The PDK used here is ASAP7 with modified .lib files: the timing, capacitance and power values were changed, while the .lef, .gds and wire RC files are unchanged. All results below are for the modified .lib, and differ from what the original PDK gives.

--- src/rtl/branch_unit_if.sv ---
// Execute-stage branch unit bus: issue-side operands with valid/ready and the
// registered result with valid/ready toward writeback.
interface branch_unit_if #(
  parameter int XLEN = 32
);
  logic            in_valid;
  logic            in_ready;
  logic [3:0]      in_ctrl;
  logic [2:0]      in_func3;
  logic [XLEN-1:0] in_pc;
  logic [XLEN-1:0] in_rs1;
  logic [XLEN-1:0] in_rs2;
  logic [XLEN-1:0] in_imm;
  logic            in_pred_taken;
  logic [XLEN-1:0] in_pred_target;

  logic            out_valid;
  logic            out_ready;
  logic [3:0]      out_branch_type;
  logic            out_taken;
  logic [XLEN-1:0] out_target;
  logic [XLEN-1:0] out_link;
  logic            out_mispredict;
  logic [XLEN-1:0] out_redirect_pc;

  modport master (
    output in_valid, in_ctrl, in_func3, in_pc, in_rs1, in_rs2, in_imm,
           in_pred_taken, in_pred_target, out_ready,
    input  in_ready, out_valid, out_branch_type, out_taken, out_target,
           out_link, out_mispredict, out_redirect_pc
  );

  modport slave (
    input  in_valid, in_ctrl, in_func3, in_pc, in_rs1, in_rs2, in_imm,
           in_pred_taken, in_pred_target, out_ready,
    output in_ready, out_valid, out_branch_type, out_taken, out_target,
           out_link, out_mispredict, out_redirect_pc
  );
endinterface

--- src/rtl/branch_unit.sv ---
// Registered branch resolution unit with misprediction detection.
// Optional 2-bit branch history table enabled by defining BRU_BHT_EN.
module branch_unit #(
  parameter int XLEN      = 32,
  parameter int BHT_DEPTH = 64
) (
  input  logic            clk,
  input  logic            rst,
  input  logic            flush,
  branch_unit_if.slave    bus,
  input  logic [XLEN-1:0] pred_pc,
  output logic            pred_taken
);
  localparam logic [3:0] CTRL_JALR  = 4'b0010;
  localparam logic [3:0] CTRL_BTYPE = 4'b0001;

  function automatic logic branch_cond(input logic [2:0] f3,
                                       input logic signed [XLEN-1:0] a,
                                       input logic signed [XLEN-1:0] b);
    case (f3)
      3'b000:  branch_cond = (a == b);
      3'b001:  branch_cond = (a != b);
      3'b100:  branch_cond = (a < b);
      3'b101:  branch_cond = (a >= b);
      3'b110:  branch_cond = ($unsigned(a) < $unsigned(b));
      3'b111:  branch_cond = ($unsigned(a) >= $unsigned(b));
      default: branch_cond = 1'b0;
    endcase
  endfunction

  logic signed [XLEN-1:0] rs1_s;
  logic signed [XLEN-1:0] rs2_s;
  logic                   one_hot;
  logic                   cond;
  logic                   taken;
  logic [3:0]             br_type;
  logic [XLEN-1:0]        target;
  logic [XLEN-1:0]        link;
  logic                   mispredict;
  logic [XLEN-1:0]        redirect;
  logic                   accept;
  logic                   drain;

  logic                   vld_p0;
  logic [3:0]             br_type_p0;
  logic                   taken_p0;
  logic [XLEN-1:0]        target_p0;
  logic [XLEN-1:0]        link_p0;
  logic                   mispredict_p0;
  logic [XLEN-1:0]        redirect_p0;

  logic unused_pred;
  assign unused_pred = ^pred_pc;

  assign rs1_s   = bus.in_rs1;
  assign rs2_s   = bus.in_rs2;
  assign one_hot = (bus.in_ctrl != 4'd0) &&
                   ((bus.in_ctrl & (bus.in_ctrl - 4'd1)) == 4'd0);

  always_comb begin
    cond    = branch_cond(bus.in_func3, rs1_s, rs2_s);
    link    = bus.in_pc + XLEN'(4);
    target  = bus.in_pc + bus.in_imm;
    if (bus.in_ctrl == CTRL_JALR)
      target = (bus.in_rs1 + bus.in_imm) & ~XLEN'(1);
    br_type = 4'b0000;
    taken   = 1'b0;
    // Malformed control vectors resolve to a plain not-taken, untyped op.
    if (one_hot) begin
      br_type = {bus.in_ctrl[3], bus.in_ctrl[2], bus.in_ctrl[1], bus.in_ctrl[0] & cond};
      taken   = bus.in_ctrl[2] | bus.in_ctrl[1] | (bus.in_ctrl[0] & cond);
    end
    mispredict = (taken != bus.in_pred_taken) ||
                 (taken && (target != bus.in_pred_target));
    redirect   = taken ? target : link;
  end

  assign bus.in_ready = ~vld_p0 | bus.out_ready;
  assign accept       = bus.in_valid & bus.in_ready & ~flush;
  assign drain        = vld_p0 & bus.out_ready;

  // Stage p0: one-entry output register
  always_ff @(posedge clk) begin
    if (rst) begin
      vld_p0        <= 1'b0;
      br_type_p0    <= '0;
      taken_p0      <= 1'b0;
      target_p0     <= '0;
      link_p0       <= '0;
      mispredict_p0 <= 1'b0;
      redirect_p0   <= '0;
    end else if (flush) begin
      vld_p0 <= 1'b0;
    end else if (accept) begin
      vld_p0        <= 1'b1;
      br_type_p0    <= br_type;
      taken_p0      <= taken;
      target_p0     <= target;
      link_p0       <= link;
      mispredict_p0 <= mispredict;
      redirect_p0   <= redirect;
    end else if (drain) begin
      vld_p0 <= 1'b0;
    end
  end

  assign bus.out_valid       = vld_p0;
  assign bus.out_branch_type = br_type_p0;
  assign bus.out_taken       = taken_p0;
  assign bus.out_target      = target_p0;
  assign bus.out_link        = link_p0;
  assign bus.out_mispredict  = mispredict_p0;
  assign bus.out_redirect_pc = redirect_p0;

`ifdef BRU_BHT_EN
  localparam int IDX_W = (BHT_DEPTH > 1) ? $clog2(BHT_DEPTH) : 1;

  function automatic logic [1:0] sat_step(input logic [1:0] c, input logic up);
    if (up) sat_step = (c == 2'b11) ? c : c + 2'b01;
    else    sat_step = (c == 2'b00) ? c : c - 2'b01;
  endfunction

  logic [1:0]       bht [BHT_DEPTH];
  logic             btype_p0;
  logic [IDX_W-1:0] idx_p0;

  // Training happens when a branch leaves the output register, so flushed
  // entries never touch the table.
  always_ff @(posedge clk) begin
    if (rst) begin
      btype_p0 <= 1'b0;
      idx_p0   <= '0;
      for (int i = 0; i < BHT_DEPTH; i++) bht[i] <= 2'b01;
    end else begin
      if (accept) begin
        btype_p0 <= (bus.in_ctrl == CTRL_BTYPE);
        idx_p0   <= bus.in_pc[IDX_W+1:2];
      end
      if (drain && !flush && btype_p0)
        bht[idx_p0] <= sat_step(bht[idx_p0], taken_p0);
    end
  end

  assign pred_taken = bht[pred_pc[IDX_W+1:2]][1];
`else
  localparam int unused_bht_depth = BHT_DEPTH;
  assign pred_taken = 1'b0;
`endif
endmodule

--- src/flat_wrapper.sv ---
// flat-port wrapper written by rule: the top's interface ports become plain ports
module branch_unit_flat 
#(
  parameter int XLEN      = 32,
  parameter int BHT_DEPTH = 64
)
  (clk, rst, flush, pred_pc, pred_taken, bus_in_valid, bus_in_ctrl, bus_in_func3, bus_in_pc, bus_in_rs1, bus_in_rs2, bus_in_imm, bus_in_pred_taken, bus_in_pred_target, bus_out_ready, bus_in_ready, bus_out_valid, bus_out_branch_type, bus_out_taken, bus_out_target, bus_out_link, bus_out_mispredict, bus_out_redirect_pc);
  branch_unit_if #(.XLEN(XLEN)) bus_i ();
  input  logic clk;
  input  logic rst;
  input  logic flush;
  input  logic [XLEN-1:0] pred_pc;
  output logic pred_taken;
  input wire logic [$bits(bus_i.in_valid)-1:0] bus_in_valid;
  input wire logic [$bits(bus_i.in_ctrl)-1:0] bus_in_ctrl;
  input wire logic [$bits(bus_i.in_func3)-1:0] bus_in_func3;
  input wire logic [$bits(bus_i.in_pc)-1:0] bus_in_pc;
  input wire logic [$bits(bus_i.in_rs1)-1:0] bus_in_rs1;
  input wire logic [$bits(bus_i.in_rs2)-1:0] bus_in_rs2;
  input wire logic [$bits(bus_i.in_imm)-1:0] bus_in_imm;
  input wire logic [$bits(bus_i.in_pred_taken)-1:0] bus_in_pred_taken;
  input wire logic [$bits(bus_i.in_pred_target)-1:0] bus_in_pred_target;
  input wire logic [$bits(bus_i.out_ready)-1:0] bus_out_ready;
  output wire logic [$bits(bus_i.in_ready)-1:0] bus_in_ready;
  output wire logic [$bits(bus_i.out_valid)-1:0] bus_out_valid;
  output wire logic [$bits(bus_i.out_branch_type)-1:0] bus_out_branch_type;
  output wire logic [$bits(bus_i.out_taken)-1:0] bus_out_taken;
  output wire logic [$bits(bus_i.out_target)-1:0] bus_out_target;
  output wire logic [$bits(bus_i.out_link)-1:0] bus_out_link;
  output wire logic [$bits(bus_i.out_mispredict)-1:0] bus_out_mispredict;
  output wire logic [$bits(bus_i.out_redirect_pc)-1:0] bus_out_redirect_pc;
  assign bus_i.in_valid = bus_in_valid;
  assign bus_i.in_ctrl = bus_in_ctrl;
  assign bus_i.in_func3 = bus_in_func3;
  assign bus_i.in_pc = bus_in_pc;
  assign bus_i.in_rs1 = bus_in_rs1;
  assign bus_i.in_rs2 = bus_in_rs2;
  assign bus_i.in_imm = bus_in_imm;
  assign bus_i.in_pred_taken = bus_in_pred_taken;
  assign bus_i.in_pred_target = bus_in_pred_target;
  assign bus_i.out_ready = bus_out_ready;
  assign bus_in_ready = bus_i.in_ready;
  assign bus_out_valid = bus_i.out_valid;
  assign bus_out_branch_type = bus_i.out_branch_type;
  assign bus_out_taken = bus_i.out_taken;
  assign bus_out_target = bus_i.out_target;
  assign bus_out_link = bus_i.out_link;
  assign bus_out_mispredict = bus_i.out_mispredict;
  assign bus_out_redirect_pc = bus_i.out_redirect_pc;
  branch_unit #(.XLEN(XLEN), .BHT_DEPTH(BHT_DEPTH)) u_core (.clk(clk), .rst(rst), .flush(flush), .bus(bus_i), .pred_pc(pred_pc), .pred_taken(pred_taken));
endmodule
--- config.mk ---
export PLATFORM = asap7
export DESIGN_NAME = branch_unit_flat
export DESIGN_NICKNAME = d
export VERILOG_FILES = /design/src/rtl/branch_unit_if.sv /design/src/rtl/branch_unit.sv /design/src/flat_wrapper.sv
export SDC_FILE = /design/constraint.sdc
export NUM_CORES = 1
export LEC_CHECK = 0
export BUFFER_PORTS_ARGS = -buffer_cell BUFx2_ASAP7_75t_R
export CELL_PAD_IN_SITES_DETAIL_PLACEMENT = 0
export CELL_PAD_IN_SITES_GLOBAL_PLACEMENT = 1
export CORE_MARGIN = 0.75
export CORE_UTILIZATION = 48
export CORNER = TC
export CTS_CLUSTER_DIAMETER = 40
export CTS_CLUSTER_SIZE = 25
export DETAILED_ROUTE_END_ITERATION = 10
export GPL_TIMING_DRIVEN = 1
export PLACE_DENSITY_LB_ADDON = 0.1
export SETUP_SLACK_MARGIN = 50.0
export SYNTH_ARGS = -nofsm -noshare
export SYNTH_HDL_FRONTEND = slang
export SYNTH_SLANG_ARGS = --single-unit
export TC_NLDM_LIB_FILES = /design/modified/asap7sc7p5t_AO_RVT_TT_nldm_211120.lib /design/modified/asap7sc7p5t_INVBUF_RVT_TT_nldm_220122.lib /design/modified/asap7sc7p5t_OA_RVT_TT_nldm_211120.lib /design/modified/asap7sc7p5t_SIMPLE_RVT_TT_nldm_211120.lib /design/modified/asap7sc7p5t_SEQ_RVT_TT_nldm_220123.lib
--- constraint.sdc ---
# times in ps, capacitances in fF
create_clock -name clk -period 1705 [get_ports clk]
set_clock_uncertainty 10 [all_clocks]
set_input_delay 85.25 -clock clk [delete_from_list [all_inputs] [get_ports clk]]
set_output_delay 85.25 -clock clk [all_outputs]
set_load 1 [all_outputs]
--- asap7_excerpts/config.mk ---
# Excerpt of asap7/config.mk
# A value set with ?= is a default, which the design's own settings replace.
export DONT_USE_CELLS          = *x1p*_ASAP7* *xp*_ASAP7*
export DONT_USE_CELLS          += SDF* ICG*
export MIN_ROUTING_LAYER       ?= M2
export MIN_CLK_ROUTING_LAYER   ?= M4
export MAX_ROUTING_LAYER       ?= M7
--- asap7_excerpts/tech.lef ---
# Excerpt of asap7/lef/asap7_tech_1x_201209.lef
LAYER M2
  TYPE ROUTING ;
  DIRECTION HORIZONTAL ;
  WIDTH 0.018 ;
  PITCH 0.045 0.036 ;
END M2
LAYER M3
  TYPE ROUTING ;
  DIRECTION VERTICAL ;
  PITCH 0.036 ;
  WIDTH 0.018 ;
END M3
LAYER M4
  TYPE ROUTING ;
  DIRECTION HORIZONTAL ;
  PITCH 0.048 ;
  WIDTH 0.024 ;
END M4
LAYER M5
  TYPE ROUTING ;
  DIRECTION VERTICAL ;
  PITCH 0.048 ;
  WIDTH 0.024 ;
END M5
LAYER M6
  TYPE ROUTING ;
  DIRECTION HORIZONTAL ;
  PITCH 0.064 ;
  WIDTH 0.032 ;
END M6
LAYER M7
  TYPE ROUTING ;
  DIRECTION VERTICAL ;
  PITCH 0.064 ;
  WIDTH 0.032 ;
  TYPE ROUTING ;
  DIRECTION VERTICAL ;
END M7
# Excerpt of asap7/lef/asap7sc7p5t_28_R_1x_220121a.lef
SITE asap7sc7p5t
  CLASS CORE ;
  SIZE 0.054 BY 0.270 ;
END asap7sc7p5t
--- asap7_excerpts/setRC.tcl ---
# Excerpt of asap7/setRC.tcl
# kohm/um and fF/um, for estimates until the routed wires are extracted.
set_layer_rc -layer M2 -resistance 4.62311E-02 -capacitance 1.84542E-01
set_layer_rc -layer M3 -resistance 3.63251E-02 -capacitance 1.53955E-01
set_layer_rc -layer M4 -resistance 2.03083E-02 -capacitance 1.89434E-01
set_layer_rc -layer M5 -resistance 1.93005E-02 -capacitance 1.71593E-01
set_layer_rc -layer M6 -resistance 1.18619E-02 -capacitance 1.76146E-01
set_layer_rc -layer M7 -resistance 1.25311E-02 -capacitance 1.47030E-01
set_wire_rc -signal -resistance 3.23151E-02 -capacitance 1.73323E-01
set_wire_rc -clock -resistance 5.13971E-02 -capacitance 1.44549E-01
--- asap7_excerpts/modified/cells.lib ---
/* Modified .lib (not the original ASAP7 values) */
/* An excerpt, not the whole library; the values are the modified ones that the flow read. Cells:
   for some kinds of gate, the type with the most total area after synthesis of the first run. Some
   cells of the worst setup path after layout of the first run are included. Some of that path's
   arcs have their delay table, with only the index points near the path's slews and loads. Of an
   arc's conditions, only those that set its delay on the path are kept. Further tables are
   examples, with their first few index points only. Units and nominal conditions, the same in each
   file, are given once. Everything else is left out. */
/* /design/modified/asap7sc7p5t_AO_RVT_TT_nldm_211120.lib (modified) */
library (asap7sc7p5t_AO_RVT_TT_nldm_211120) {
  delay_model : table_lookup;
  capacitive_load_unit (1,ff);
  leakage_power_unit : "1pW";
  time_unit : "1ps";
  voltage_unit : "1V";
  nom_voltage : 0.7;
  lu_table_template (delay_template_7x7_x1) {
    variable_1 : input_net_transition;
    variable_2 : total_output_net_capacitance;
  }
  cell (AO211x2_ASAP7_75t_R) {
    area : 0.23328;
    pin (Y) {
      direction : output;
      function : "(A1 * A2) + (B) + (C)";
      timing () {
        related_pin : "A2";
        timing_sense : positive_unate;
        timing_type : combinational;
        cell_fall (delay_template_7x7_x1) {
          index_1 ("20, 40");
          index_2 ("2.88, 5.76");
          values ( \
            "50.9698, 60.4275", \
            "56.9394, 66.3506" \
          );
        }
      }
    }
    pin (A1) {
      direction : input;
      capacitance : 0.868466;
      rise_capacitance : 0.854136;
      fall_capacitance : 0.868466;
    }
    pin (A2) {
      direction : input;
      capacitance : 0.818294;
      rise_capacitance : 0.811001;
      fall_capacitance : 0.818294;
    }
    pin (B) {
      direction : input;
      capacitance : 0.787329;
      rise_capacitance : 0.774179;
      fall_capacitance : 0.787329;
    }
    pin (C) {
      direction : input;
      capacitance : 0.825474;
      rise_capacitance : 0.825474;
      fall_capacitance : 0.823724;
    }
  }
  cell (AO21x1_ASAP7_75t_R) {
    area : 0.08748;
    leakage_power () {
      value : 104.346;
    }
    pin (Y) {
      direction : output;
      function : "(A1 * A2) + (B)";
    }
    pin (A1) {
      direction : input;
      capacitance : 0.533784;
      rise_capacitance : 0.533784;
      fall_capacitance : 0.52558;
    }
    pin (A2) {
      direction : input;
      capacitance : 0.547219;
      rise_capacitance : 0.547219;
      fall_capacitance : 0.546826;
    }
    pin (B) {
      direction : input;
      capacitance : 0.547908;
      rise_capacitance : 0.54193;
      fall_capacitance : 0.547908;
    }
  }
}
/* /design/modified/asap7sc7p5t_INVBUF_RVT_TT_nldm_220122.lib (modified) */
library (asap7sc7p5t_INVBUF_RVT_TT_nldm_211120) {
  lu_table_template (delay_template_7x7_x1) {
    variable_1 : input_net_transition;
    variable_2 : total_output_net_capacitance;
  }
  power_lut_template (power_template_7x7_x1) {
    variable_1 : input_transition_time;
    variable_2 : total_output_net_capacitance;
  }
  cell (BUFx2_ASAP7_75t_R) {
    area : 0.0729;
    leakage_power () {
      value : 77.7628;
    }
    pin (Y) {
      direction : output;
      function : "A";
      timing () {
        related_pin : "A";
        timing_sense : positive_unate;
        timing_type : combinational;
        cell_fall (delay_template_7x7_x1) {
          index_1 ("5, 10");
          index_2 ("2.88, 5.76");
          values ( \
            "26.8971, 33.4756", \
            "29.0309, 35.6101" \
          );
        }
      }
      internal_power () {
        related_pin : "A";
        rise_power (power_template_7x7_x1) {
          index_1 ("5, 10");
          index_2 ("1.44, 2.88");
          values ( \
            "0.218979, 0.229451", \
            "0.214386, 0.223989" \
          );
        }
      }
    }
    pin (A) {
      direction : input;
      capacitance : 0.406052;
      rise_capacitance : 0.406052;
      fall_capacitance : 0.406015;
    }
  }
  cell (INVx1_ASAP7_75t_R) {
    area : 0.04374;
    leakage_power () {
      value : 38.8807;
    }
    pin (Y) {
      direction : output;
      function : "!A";
      timing () {
        related_pin : "A";
        timing_sense : negative_unate;
        timing_type : combinational;
        cell_fall (delay_template_7x7_x1) {
          index_1 ("80, 160, 320");
          index_2 ("0.72, 1.44");
          values ( \
            "24.8212, 33.9166", \
            "32.2015, 44.6716", \
            "40.9086, 57.9134" \
          );
        }
      }
    }
    pin (A) {
      direction : input;
      capacitance : 0.502142;
      rise_capacitance : 0.502142;
      fall_capacitance : 0.501914;
    }
  }
}
/* /design/modified/asap7sc7p5t_OA_RVT_TT_nldm_211120.lib (modified) */
library (asap7sc7p5t_OA_RVT_TT_nldm_211120) {
  lu_table_template (delay_template_7x7_x1) {
    variable_1 : input_net_transition;
    variable_2 : total_output_net_capacitance;
  }
  cell (OA211x2_ASAP7_75t_R) {
    area : 0.11664;
    leakage_power () {
      value : 112.497;
    }
    pin (Y) {
      direction : output;
      function : "(A1 * B * C) + (A2 * B * C)";
    }
    pin (A1) {
      direction : input;
      capacitance : 0.341664;
      rise_capacitance : 0.338186;
      fall_capacitance : 0.341664;
    }
    pin (A2) {
      direction : input;
      capacitance : 0.361836;
      rise_capacitance : 0.361656;
      fall_capacitance : 0.361836;
    }
    pin (B) {
      direction : input;
      capacitance : 0.275668;
      rise_capacitance : 0.275668;
      fall_capacitance : 0.271284;
    }
    pin (C) {
      direction : input;
      capacitance : 0.283118;
      rise_capacitance : 0.283118;
      fall_capacitance : 0.277099;
    }
  }
  cell (OA21x2_ASAP7_75t_R) {
    area : 0.10206;
    pin (Y) {
      direction : output;
      function : "(A1 * B) + (A2 * B)";
      timing () {
        related_pin : "A1";
        timing_sense : positive_unate;
        timing_type : combinational;
        cell_fall (delay_template_7x7_x1) {
          index_1 ("10, 20, 40");
          index_2 ("1.44, 2.88");
          values ( \
            "35.1635, 40.031", \
            "38.6966, 43.5583", \
            "45.1343, 50.0298" \
          );
        }
      }
    }
    pin (A1) {
      direction : input;
      capacitance : 0.388279;
      rise_capacitance : 0.383001;
      fall_capacitance : 0.388279;
    }
    pin (A2) {
      direction : input;
      capacitance : 0.409424;
      rise_capacitance : 0.408747;
      fall_capacitance : 0.409424;
    }
    pin (B) {
      direction : input;
      capacitance : 0.400858;
      rise_capacitance : 0.400858;
      fall_capacitance : 0.395578;
    }
  }
}
/* /design/modified/asap7sc7p5t_SIMPLE_RVT_TT_nldm_211120.lib (modified) */
library (asap7sc7p5t_SIMPLE_RVT_TT_nldm_211120) {
  lu_table_template (delay_template_7x7_x1) {
    variable_1 : input_net_transition;
    variable_2 : total_output_net_capacitance;
  }
  power_lut_template (power_template_7x7_x1) {
    variable_1 : input_transition_time;
    variable_2 : total_output_net_capacitance;
  }
  cell (AND2x2_ASAP7_75t_R) {
    area : 0.08748;
    leakage_power () {
      value : 73.3951;
    }
    pin (Y) {
      direction : output;
      function : "(A * B)";
      timing () {
        related_pin : "A";
        timing_sense : positive_unate;
        timing_type : combinational;
        cell_fall (delay_template_7x7_x1) {
          index_1 ("10, 20, 40");
          index_2 ("1.44, 2.88, 5.76");
          values ( \
            "23.6803, 27.1995, 32.9128", \
            "27.7074, 31.0993, 36.8513", \
            "34.9456, 38.4353, 44.2438" \
          );
        }
      }
    }
    pin (A) {
      direction : input;
      capacitance : 0.492993;
      rise_capacitance : 0.492993;
      fall_capacitance : 0.479505;
    }
    pin (B) {
      direction : input;
      capacitance : 0.536848;
      rise_capacitance : 0.536546;
      fall_capacitance : 0.536848;
    }
  }
  cell (FAx1_ASAP7_75t_R) {
    area : 0.20412;
    pin (CON) {
      direction : output;
      function : "(!A * !B) + (!A * !CI) + (!B * !CI)";
      timing () {
        related_pin : "CI";
        timing_sense : negative_unate;
        timing_type : combinational;
        when : "(!A * B)";
        cell_rise (delay_template_7x7_x1) {
          index_1 ("10, 20");
          index_2 ("0.72, 1.44, 2.88");
          values ( \
            "37.1338, 47.8736, 69.02", \
            "42.7171, 53.6182, 74.7357" \
          );
        }
      }
    }
    pin (SN) {
      direction : output;
      function : "(A * B * !CI) + (A * !B * CI) + (!A * B * CI) + (!A * !B * !CI)";
    }
    pin (A) {
      direction : input;
      capacitance : 1.42503;
      rise_capacitance : 1.42217;
      fall_capacitance : 1.42503;
    }
    pin (B) {
      direction : input;
      capacitance : 1.55743;
      rise_capacitance : 1.55677;
      fall_capacitance : 1.55743;
    }
    pin (CI) {
      direction : input;
      capacitance : 1.16568;
      rise_capacitance : 1.16399;
      fall_capacitance : 1.16568;
    }
  }
  cell (MAJx2_ASAP7_75t_R) {
    area : 0.13122;
    leakage_power () {
      value : 98.3205;
    }
    pin (Y) {
      direction : output;
      function : "(A * B) + (A * C) + (B * C)";
    }
    pin (A) {
      direction : input;
      capacitance : 0.466142;
      rise_capacitance : 0.465858;
      fall_capacitance : 0.466142;
    }
    pin (B) {
      direction : input;
      capacitance : 0.879614;
      rise_capacitance : 0.872641;
      fall_capacitance : 0.879614;
    }
    pin (C) {
      direction : input;
      capacitance : 0.748028;
      rise_capacitance : 0.748028;
      fall_capacitance : 0.747379;
    }
  }
  cell (NAND2x1_ASAP7_75t_R) {
    area : 0.08748;
    leakage_power () {
      value : 40.1436;
    }
    pin (Y) {
      direction : output;
      function : "(!A) + (!B)";
      timing () {
        related_pin : "A";
        timing_sense : negative_unate;
        timing_type : combinational;
        cell_rise (delay_template_7x7_x1) {
          index_1 ("5, 10, 20");
          index_2 ("0.72, 1.44");
          values ( \
            "20.5467, 26.4158", \
            "23.9431, 30.0049", \
            "31.1864, 37.1339" \
          );
        }
      }
    }
    pin (A) {
      direction : input;
      capacitance : 0.901067;
      rise_capacitance : 0.901067;
      fall_capacitance : 0.868114;
    }
    pin (B) {
      direction : input;
      capacitance : 0.901201;
      rise_capacitance : 0.899847;
      fall_capacitance : 0.901201;
    }
  }
  cell (NOR2x1_ASAP7_75t_R) {
    area : 0.08748;
    leakage_power () {
      value : 40.2108;
    }
    pin (Y) {
      direction : output;
      function : "(!A * !B)";
      timing () {
        related_pin : "A";
        timing_sense : negative_unate;
        timing_type : combinational;
        cell_rise (delay_template_7x7_x1) {
          index_1 ("5, 10, 20");
          index_2 ("0.72, 1.44, 2.88");
          values ( \
            "11.965, 15.582, 22.7076", \
            "13.9035, 17.549, 24.7116", \
            "16.9811, 21.0377, 28.2387" \
          );
        }
      }
    }
    pin (A) {
      direction : input;
      capacitance : 0.75102;
      rise_capacitance : 0.722807;
      fall_capacitance : 0.75102;
    }
    pin (B) {
      direction : input;
      capacitance : 0.762885;
      rise_capacitance : 0.762885;
      fall_capacitance : 0.761033;
    }
  }
  cell (OR2x2_ASAP7_75t_R) {
    area : 0.08748;
    leakage_power () {
      value : 85.606;
    }
    pin (Y) {
      direction : output;
      function : "(A) + (B)";
    }
    pin (A) {
      direction : input;
      capacitance : 0.471247;
      rise_capacitance : 0.460776;
      fall_capacitance : 0.471247;
    }
    pin (B) {
      direction : input;
      capacitance : 0.484311;
      rise_capacitance : 0.484311;
      fall_capacitance : 0.48319;
    }
  }
  cell (OR5x1_ASAP7_75t_R) {
    area : 0.11664;
    pin (Y) {
      direction : output;
      function : "(A) + (B) + (C) + (D) + (E)";
      timing () {
        related_pin : "A";
        timing_sense : positive_unate;
        timing_type : combinational;
        cell_fall (delay_template_7x7_x1) {
          index_1 ("10, 20");
          index_2 ("1.44, 2.88");
          values ( \
            "56.8781, 66.6922", \
            "59.6827, 69.4834" \
          );
        }
      }
    }
    pin (A) {
      direction : input;
      capacitance : 0.480495;
      rise_capacitance : 0.480495;
      fall_capacitance : 0.479226;
    }
    pin (B) {
      direction : input;
      capacitance : 0.43679;
      rise_capacitance : 0.426085;
      fall_capacitance : 0.43679;
    }
    pin (C) {
      direction : input;
      capacitance : 0.435246;
      rise_capacitance : 0.424233;
      fall_capacitance : 0.435246;
    }
    pin (D) {
      direction : input;
      capacitance : 0.435831;
      rise_capacitance : 0.425048;
      fall_capacitance : 0.435831;
    }
    pin (E) {
      direction : input;
      capacitance : 0.470528;
      rise_capacitance : 0.458963;
      fall_capacitance : 0.470528;
    }
  }
  cell (TIELOx1_ASAP7_75t_R) {
    area : 0.04374;
    leakage_power () {
      value : 0.761571;
    }
    pin (L) {
      direction : output;
      function : "0";
    }
  }
  cell (XNOR2x2_ASAP7_75t_R) {
    area : 0.16038;
    leakage_power () {
      value : 219.979;
    }
    pin (Y) {
      direction : output;
      function : "(A * B) + (!A * !B)";
      internal_power () {
        related_pin : "B";
        when : "!A";
        rise_power (power_template_7x7_x1) {
          index_1 ("5, 10, 20");
          index_2 ("1.44, 2.88");
          values ( \
            "0.445619, 0.452751", \
            "0.442016, 0.448853", \
            "0.436711, 0.443548" \
          );
        }
      }
    }
    pin (A) {
      direction : input;
      capacitance : 0.894843;
      rise_capacitance : 0.890922;
      fall_capacitance : 0.894843;
    }
    pin (B) {
      direction : input;
      capacitance : 0.86512;
      rise_capacitance : 0.86512;
      fall_capacitance : 0.768908;
    }
  }
  cell (XOR2x2_ASAP7_75t_R) {
    area : 0.16038;
    pin (Y) {
      direction : output;
      function : "(A * !B) + (!A * B)";
      timing () {
        related_pin : "B";
        timing_sense : positive_unate;
        timing_type : combinational;
        when : "!A";
        cell_fall (delay_template_7x7_x1) {
          index_1 ("20, 40, 80");
          index_2 ("1.44, 2.88, 5.76");
          values ( \
            "59.3896, 66.4838, 78.0615", \
            "68.9928, 76.1101, 87.7112", \
            "84.0217, 91.5293, 103.513" \
          );
        }
      }
    }
    pin (A) {
      direction : input;
      capacitance : 0.84717;
      rise_capacitance : 0.772015;
      fall_capacitance : 0.84717;
    }
    pin (B) {
      direction : input;
      capacitance : 0.894269;
      rise_capacitance : 0.894269;
      fall_capacitance : 0.88719;
    }
  }
}
/* /design/modified/asap7sc7p5t_SEQ_RVT_TT_nldm_220123.lib (modified) */
library (asap7sc7p5t_SEQ_RVT_TT_nldm_220123) {
  lu_table_template (delay_template_7x7) {
    variable_1 : input_net_transition;
    variable_2 : total_output_net_capacitance;
  }
  power_lut_template (passive_power_template_7x1) {
    variable_1 : input_transition_time;
  }
  cell (DFFHQNx1_ASAP7_75t_R) {
    area : 0.2916;
    leakage_power () {
      value : 137.842;
    }
    pin (QN) {
      direction : output;
      function : "IQN";
      timing () {
        related_pin : "CLK";
        timing_sense : non_unate;
        timing_type : rising_edge;
        cell_rise (delay_template_7x7) {
          index_1 ("5, 10, 20");
          index_2 ("0.72, 1.44");
          values ( \
            "61.889, 68.3212", \
            "64.1669, 70.6064", \
            "68.4679, 74.9092" \
          );
        }
      }
    }
    pin (CLK) {
      direction : input;
      capacitance : 0.356052;
      rise_capacitance : 0.35585;
      fall_capacitance : 0.356052;
      internal_power () {
        when : "(!D * !QN)";
        fall_power (passive_power_template_7x1) {
          index_1 ("5, 10, 20");
          values ( \
            "0.84354, 0.838495, 0.829824" \
          );
        }
      }
    }
    pin (D) {
      direction : input;
      capacitance : 0.419117;
      rise_capacitance : 0.419117;
      fall_capacitance : 0.41678;
    }
    ff (IQN,IQNN) {
      clocked_on : "CLK";
      next_state : "!D";
    }
  }
}
The following results are with the modified .lib, not the original.
Word level (Yosys, flattened, before mapping)
Index checks and enable logic that the tools add are counted.

cells by class
  add/sub/neg operators = 4
  magnitude comparators = 4
  equality and inequality tests = 10
  multiplexer cells = 7
  bitwise logic cells = 10
  reduce and logical (&&, ||, !) cells = 9

operators with widths
  operator                                             number
  adder 32 bit                                         2
  greater-or-equal comparator 32 bit                   2
  less-than comparator 32 bit                          2
  two-way mux 32 bit                                   2
  inequality test 32 bit                               2
  adder 32 x 3 -> 32 bit, second input constant        1
  equality test 32 bit                                 1
  equality test 3 bit, second input constant           4
  case mux 1 bit (6 select lines)                      1
  bitwise AND 1 bit                                    4
  bitwise AND 4 bit                                    1
  equality test 4 x 2 -> 1 bit, second input constant  1
  zero test 4 bit                                      1
  two-way mux 4 bit                                    1
  nonzero test 4 bit                                   1
  subtractor 4 x 1 -> 4 bit, second input constant     1
  equality test 3 x 1 -> 1 bit, second input constant  1
  zero test 3 bit                                      1
  two-way mux 1 bit                                    3
  OR 1 bit                                             3
  logical AND 1 bit                                    2
  NOT 1 bit                                            2
  AND reduction 2 bit                                  1
  nonzero test 2 bit                                   1
  3 further kinds                                      3

storage, ports and cells
  register bits after elaboration = 103

Logic depth before layout (Yosys ltp)
Gate-level depths: netlist of the first run.

  depth in word-level cells = 7
  depth in mapped cells = 17
  depth with buffers taken out = 15

Worst setup path before layout of the first run
Ideal clock, no wire load.

  path type = in2reg
  start = input port bus_in_rs1[0]
  end = register u_core.mispredict_p0, in the netlist u_core.bus.out_mispredict
  library setup time = 6.8 ps
  arrival time = 838.3 ps
  setup slack = 849.9 ps
  stages on the path = 16
  cell sequence = AND2x2 FAx1 XOR2x2 AND4x1 AO21x1 XNOR2x2 XNOR2x2 AND5x1 OAI21x1 OR5x1 OR4x1 OR5x1 OR5x1 OR4x1 OA21x2 BUFx6f

on the way
  longest elaborated chain between the ends = 7
  elaborated cells on any way between the ends = 16
  those cells by class = add/sub (1); order compare (4); eq/ne (4); mux (3); bitwise (2); reduce/logical (2)

RTL lines
  what                                                               RTL line                              source
  start: declaration                                                 flat_wrapper.sv:18                    input wire logic [$bits(bus_i.in_rs1)-1:0] bus_in_rs1;
  greater-or-equal comparator 32 bit, or another cell as far along   branch_unit.sv:26                     3'b111: branch_cond = ($unsigned(a) >= $unsigned(b));
  case mux 1 bit (6 select lines)                                    branch_unit.sv:20                     case (f3)
  bitwise AND 1 bit                                                  branch_unit.sv:71                     taken = bus.in_ctrl[2] | bus.in_ctrl[1] | (bus.in_ctrl[0] & cond);
  OR 1 bit                                                           branch_unit.sv:71
  two-way mux 1 bit                                                  branch_unit.sv:69                     if (one_hot) begin
  inequality test 1 bit / logical AND 1 bit (equally long branches)  branch_unit.sv:73, branch_unit.sv:74
  logical OR 1 bit (*)                                               branch_unit.sv:73                     mispredict = (taken != bus.in_pred_taken) ||
  end signal: assignment                                             branch_unit.sv:100                    mispredict_p0 <= mispredict;
  end: declaration                                                   branch_unit.sv:49                     logic mispredict_p0;

Mark *: on every way between the ends. The rest lies on a longest branch, timed or not.
A chain may end at the register's enable or synchronous reset.

Final worst setup path of the first run
Ends and elaborated chain as after synthesis.

Use of the excerpt's cells after synthesis of the first run
instances and area
  cell type                      number  area (µm²)
  DFFHQNx1                       103     30.035
  XNOR2x2                        136     21.812
  XOR2x2                         89      14.274
  BUFx2                          190     13.851
  AND2x2                         146     12.772
  OA211x2                        106     12.364
  AO21x1                         115     10.060
  INVx1                          224     9.798
  NAND2x1                        106     9.273
  MAJx2                          68      8.923
  OA21x2                         50      5.103
  NOR2x1                         52      4.549
  OR2x2                          45      3.937
  AO211x2                        8       1.866
  OR5x1                          6       0.700
  FAx1                           2       0.408
  TIELOx1                        1       0.044
  types not in the excerpt (30)  459     55.506
  all cells                      1906    215.274

Worst setup path after layout of the first run, arc by arc
Extracted parasitics: loads include the wires, and delays are computed at the effective capacitance, not at the whole load.

start of the path
  path type = in2reg
  input arrival = 85.2 ps

arc by arc
  cell type  timing arc  transitions   input wire delay (ps)  input slew (ps)  load capacitance (fF)  cell delay (ps)
  BUFx2      A to Y      fall to fall  0.0                    0.1              4.29                   27.8
  AND2x2     A to Y      fall to fall  0.5                    24.8             1.28                   29.0
  FAx1       CI to CON   fall to rise  0.1                    10.5             2.55                   64.5
  INVx1      A to Y      rise to fall  0.2                    118.3            0.82                   29.8
  MAJx2      C to Y      fall to fall  0.1                    36.8             1.86                   68.4
  OA211x2    A2 to Y     fall to fall  0.2                    26.6             1.17                   52.1
  AO211x2    A2 to Y     fall to fall  0.1                    20.1             4.36                   55.5
  AO21x1     A2 to Y     fall to fall  0.7                    36.1             1.46                   50.3
  XNOR2x1    B to Y      fall to fall  0.1                    25.2             1.69                   53.6
  AO21x1     A2 to Y     fall to fall  0.3                    44.7             0.96                   49.7
  XOR2x2     B to Y      fall to fall  0.1                    24.3             4.42                   74.0
  XNOR2x1    B to Y      fall to fall  1.2                    46.8             1.55                   64.0
  OR5x1      C to Y      fall to fall  0.4                    42.2             0.55                   66.6
  OR5x1      A to Y      fall to fall  0.0                    19.8             1.69                   61.2
  OR4x1      D to Y      fall to fall  0.4                    32.0             0.50                   54.5
  OA21x2     A1 to Y     fall to fall  0.0                    16.5             0.48                   34.2

at the end point
  arrival time = 924.9 ps
  required time = 1773.4 ps
  setup slack = 848.5 ps

The following results are with the modified .lib, not the original.
==> flow_summary.yaml, run 1 <==
run_status:
  status: "complete, no violations"
sta:
  worst_slack_ps: 849
  setup_tns_ps: 0
  finalHoldViolations: 0
  worst_pin_slew_ps: 280
  slew_headroom: 0.125
  setup-violations-final: 0
  post-route-period-util: 0.502
  fmax_mhz: 1170
  slew_violations: 0
  min_period_ps: 856
  rsz0062_at_grt: "false"
power:
  power-per-cell-area_nw_per_um2: 1390
  power_w: 0.000312
  ir_drop_v: 0.00104
  p_leak_nw: 121
synthesis:
  post_synth_inst_count: 1906
  netlist_area_sq_um: 215
  synth_ff_type: "DFFHQNx1"
  synth_fp_nets: 2113
  synth_largest_area_cell: "DFFHQNx1"
  yosys_warnings: 1
  synth_top_area_frac: 0.140
  synth_seq_cells: 103
  synth_most_common_cell: "INVx1"
  yosys-top-cells-count: "INVx1 (224), BUFx2 (190), AND2x2 (146)"
  syn_avg_cell_area_sq_um: 0.113
  synth-seq-area-share: 0.140
  synth.distinct_cells: 47
  synth_area_leaders: "DFFHQNx1 (14%), XNOR2x2 (10%), XOR2x2 (6.6%), BUFx2 (6.4%), AND2x2 (5.9%)"
  async_flop_share: 0
setup_path:
  cp-start-kind: "input pin"
  crit_path_end_kind: "flop"
  crit_arrival_ps: 925
  crit_family: "compound AO/OA/AOI/OAI gates"
  cp_max_fo: 6
  crit_type: "input pin to flop"
  crit_path_top_delay_cell: "XOR2x2"
  path_cells: "BUFx2 -> AND2x2 -> FAx1 -> INVx1 -> MAJx2 -> OA211x2 -> AO211x2 -> AO21x1 -> XNOR2x1 -> AO21x1 -> XOR2x2 -> XNOR2x1 -> OR5x1 -> OR5x1 -> OR4x1 -> OA21x2"
  critical_path_buf_inv_count: 2
  slowest_delay_ps: 74
  required_ps: 1773
grt:
  grt_pass1_wl_mm: 8.18
  gr-usage-all-layers: 0.126
  grt_max_degree: 102
  gr-total-overflow: 0
  grt_pass1_vias: 15400
floorplanning:
  dieArea_sq_um: 514
  die_width_um: 22.7
  core.rowCount: 78
  start_util: 0.483
  io_pins: 310
  die_h_um: 22.7
  core_region_area_sq_um: 446
place:
  finalWeightedCongestion: 0.575
  place_ws_ps: 753
  portBuffers: 276
  dpl.hpwl_mm: 4.58
clocking:
  cts_inserted_buffers: 9
  htreeDepth: 3
  clk_latency_ps: 80
  clock-root-buffer: "BUFx4"
  tritoncts: "done"
  cts_buffer_depth: 2
  cts.sinks: 103
  cts_resized: 0
  cts_setup_buffers: 0
  cts_hold_buffers: 0
  clk_pin_slew_ps: 30
route:
  firstDrtPassIters: 5
  wirelength_mm: 5.54
  vias_per_cell: 7.98
  vias: 17100
  routedWlPerCell_um: 2.59
  drt_iter0_drc: 414
  drc: 0
  drt.antenna.violating_nets: 0
job:
  drv_cap: 0
cells_and_area:
  layout.nets: 2185
  antenna_cells: 0
  synthToLayoutAreaGrowth_pct: 4.51
  layout-drive-gt1-share: 0.496
  finish.utilization: 0.505
hold_path:
  hold_class: "input pin to flop"
==> placed cells by master, fill, tap and decap left out, types with 6 or more instances in the layout <==
cell and instances:
AO21x1 115, AO31x2 13, OA21x2 50, OAI22x1 11
DFFHQNx1 103, OA211x2 106, XOR2x2 89, AOI22x1 6
OR5x1 6, AO221x1 34, AND5x1 9, OA22x2 6
OR2x2 45, BUFx4 9, NAND3x1 7, XNOR2x2 136
BUFx2 276, OAI21x1 30, AO22x1 21, AO211x2 8
NOR2x1 52, AOI21x1 21, MAJx2 68, AND3x1 85
XNOR2x1 11, AND2x2 146, AND4x1 66, AO32x1 18
OR3x1 32, OA222x2 6, INVx1 223, NOR3x1 7
NAND2x1 106, OA31x2 6, OR4x1 18, AOI211x1 10
==> layer usage <==
layer  GRT usage  wire [um]
M7             0          0
M3         0.239       2490
M4        0.0236        451
M5        0.0308        196
M2         0.321       2400
M6             0          0
==> area by class of cell <==
type	count	area, sq um
fillers	2627	221
multi-input cells	1357	158
flip-flops and latches	103	30.0
repair buffers	282	20.8
inverters	224	9.81
well taps	156	4.55
clock buffers	11	1.15
clock inverters	5	0.365
tie cells	1	0.0437
==> stage by stage <==
step	hold slack, ps	area (sq um)	instances
3_3_place_gp	65.9	223	2123
6_report	38.1	225	2139
5_1_grt	28.4	225	2139
2_1_floorplan	63.5	215	1906
4_1_cts	33.4	225	2139
3_5_place_dp	66.9	223	2123
==> logic make-up (layout without fill, tap and decap cells) <==
family / Yosys count / after routing / synth area share
other: 1 / 1 / 0.000203
AO/OA/AOI/OAI: 469 / 469 / 0.265
flip-flops: 103 / 103 / 0.140
buffers and inverters: 445 / 522 / 0.125
AND/OR/NAND/NOR: 579 / 579 / 0.248
XOR/XNOR: 239 / 239 / 0.179
adder cells (fa/ha/maj): 70 / 70 / 0.0433
==> registers in the layout, indices dropped and copies added (netlist names) <==
name	flops
u_core.bus.out_link	32
u_core.bus.out_redirect_pc	32
u_core.bus.out_target	32
u_core.bus.out_branch_type	4
u_core.bus.out_mispredict	1
u_core.bus.out_taken	1
u_core.bus.out_valid	1
==> where the power goes <==
part           total [W]  internal [W]  switching (W)
clock          0.0000351     0.0000157      0.0000194
combinational   0.000160     0.0000904      0.0000697
sequential      0.000116      0.000114     0.00000200
==> worst paths after layout <==
check,startpoint,endpoint,slack (ps),cells past startpoint
worst max register to register,u_core.bus.out_valid$_SDFFE_PP0P_,u_core.bus.out_mispredict$_SDFFE_PP0P_,1119,9
worst min-delay path,bus_in_valid,u_core.bus.out_valid$_SDFFE_PP0P_,38,2
worst min register to register,u_core.bus.out_link[23]$_SDFFE_PP0P_,u_core.bus.out_link[23]$_SDFFE_PP0P_,66,1
worst max-delay path,bus_in_rs1[0],u_core.bus.out_mispredict$_SDFFE_PP0P_,849,16
Power figures use the tool's default switching activity.
==> run 2: changes to the inputs <==
Settings changed: CORE_UTILIZATION 48 to 44.
Clock period 1705 ps to 840 ps, I/O delays scaled along.
The following results are with the modified .lib, not the original.
==> run 2 against run 1 <==
Effect of this change: combinational power rose by 110%; sequential share of layout area shrank 0.44 points; non-clock buffer count up 68; sequential power increased by 100%; design area increased by 3.4%; die area rose by 8.5%; utilization down 2.3 points; global-route usage shrank 0.36 points; critical path depth unchanged.
==> flow_summary.yaml, run 2 (same netlist as run 1, synthesis figures left out) <==
run_status:
  status: "complete, no violations"
clocking:
  htreeDepth: 3
  clk_pin_slew_ps: 20
  clk_latency_ps: 67
  tritoncts: "done"
  cts_inserted_buffers: 9
  clock-root-buffer: "BUFx8"
  cts.sinks: 103
  cts_buffer_depth: 2
floorplanning:
  die_width_um: 23.6
  die_h_um: 23.6
  dieArea_sq_um: 558
  io_pins: 310
  start_util: 0.446
  core_region_area_sq_um: 483
  core.rowCount: 81
cells_and_area:
  final_common_cell: "BUFx2"
  antenna_cells: 0
  layout-drive-gt1-share: 0.512
  finish.utilization: 0.482
  final_cell_mix: "BUFx2 (273), INVx1 (223), AND2x2 (145), XNOR2x2 (136), AO21x1 (115)"
  stdcell_area_sq_um: 233
  synthToLayoutAreaGrowth_pct: 8.04
  layout.nets: 2253
sta:
  slew_headroom: 0.375
  setup-violations-final: 0
  worst_pin_slew_ps: 200
  post-route-period-util: 0.921
  slew_violations: 0
  fmax_mhz: 1290
  finalHoldViolations: 0
  min_period_ps: 773
  rsz0062_at_grt: "false"
setup_path:
  cp_max_fo: 3
  crit_path_top_delay_cell: "XOR2x2"
  critical_path_buf_inv_count: 1
  path_cells: "BUFx6f -> AND2x4 -> FAx1 -> XOR2x2 -> AND4x1 -> AO21x1 -> XNOR2x2 -> XNOR2x2 -> AND5x1 -> OAI21x1 -> OR5x1 -> OR4x1 -> OR5x1 -> OR5x1 -> OR4x1 -> OA21x2"
  cp-start-kind: "input pin"
  crit_family: "simple AND/OR/NAND/NOR gates"
  required_ps: 893
  crit_top_cell: "OR5x1"
  crit_type: "input pin to flop"
  cp-startpoint: "bus_in_rs1[0]"
  slowest_delay_ps: 99
  crit_arrival_ps: 826
  r2r-start: "u_core.bus.out_valid$_SDFFE_PP0P_"
  crit_path_end_kind: "flop"
route:
  wirelength_mm: 5.83
  routedWlPerCell_um: 2.64
  wl_m2_mm: 2.61
  dr_wl_m3_mm: 2.55
  drt.antenna.violating_nets: 0
  firstDrtPassIters: 4
  drc: 0
  m4WireLength_um: 468
  vias_per_cell: 7.85
  drt_iter0_drc: 414
  vias: 17400
power:
  power_w: 0.000679
  ir_drop_v: 0.00290
  p_leak_nw: 127
  power-per-cell-area_nw_per_um2: 2920
grt:
  grt_max_degree: 102
  grt_pass1_vias: 15500
  gr-total-overflow: 0
  grt_pass1_wl_mm: 8.60
  gr-usage-all-layers: 0.122
job:
  drv_cap: 0
place:
  dpl.hpwl_mm: 4.94
  portBuffers: 276
  place_area_sq_um: 230
  finalWeightedCongestion: 0.599
hold_path:
  worst_hold_startpoint: "bus_in_valid"
  hold_class: "input pin to flop"
run 2: cell types whose count changed in the layout (fill, tap and decap cells not counted):
cell and change:
BUFx3 +68, AND2x2 -1, BUFx12f +2, INVx3 -1
INVx2 -1, BUFx4 -9, BUFx2 -3, CKINVDCx5p33 +1
AND2x4 +1, BUFx8 +9, BUFx4f -2, INVx5 +2
BUFx6f +2
run 2: stage by stage:
stage               cells  worst slack [ps]  hold slack [ps]  TNS (ps)
CTS                  2211              65.4             6.60         0
global placement     2195             -1.38             66.8     -1.38
global route         2213              49.1             5.56         0
detailed placement   2195             -6.02             67.6     -6.02
floorplan            1906              34.9             63.5         0
finish               2213              66.7             10.4         0
run 2: final cells by class:
class	instances	area (sq um)
Fill cell	2757	250
Multi-Input combinational cell	1357	158
Sequential cell	103	30.0
Timing Repair Buffer	350	27.1
Inverter	224	9.81
Tap cell	162	4.72
Clock buffer	10	1.84
Clock inverter	6	0.758
Tie cell	1	0.0437
run 2: worst reg2reg max path: stages, from the launching register on:
cell      delay (ps)
DFFHQNx1          74
NOR2x1            26
OR3x1             57
OR4x1             54
OA31x2            59
OR5x1             63
OR5x1             64
OR4x1             52
OA21x2            34
run 2: worst paths after layout:
| path | slack [ps] | to | cells after the start |
|---|---|---|---|
| worst min register to register | 68 | u_core.bus.out_link[20]$_SDFFE_PP0P_ | 1 |
| worst min-delay path | 10 | u_core.bus.out_valid$_SDFFE_PP0P_ | 2 |
| worst max-delay path | 67 | u_core.bus.out_mispredict$_SDFFE_PP0P_ | 16 |
| worst max register to register | 343 | u_core.bus.out_mispredict$_SDFFE_PP0P_ | 8 |
run 2: per-layer routing:
layer	part of all wire	track usage	up-vias
M6	0	0	0
M7	0	0	-
M1	-	-	6733
M2	0.45	0.318	9559
M4	0.080	0.0245	153
M5	0.036	0.0305	0
M3	0.44	0.226	927
run 2: where the power goes:
part           total [W]  switching, W  internal, W  leakage (nW)
Sequential      0.000237    0.00000416     0.000233          13.9
Combinational   0.000341      0.000145     0.000196           111
Clock           0.000101     0.0000439    0.0000570          1.95
run 2: repair_timing:
action,CTS,global route
setup buffers,0,2
resized for setup,0,8
hold buffers,0,0
setup endpoints to repair,0,1
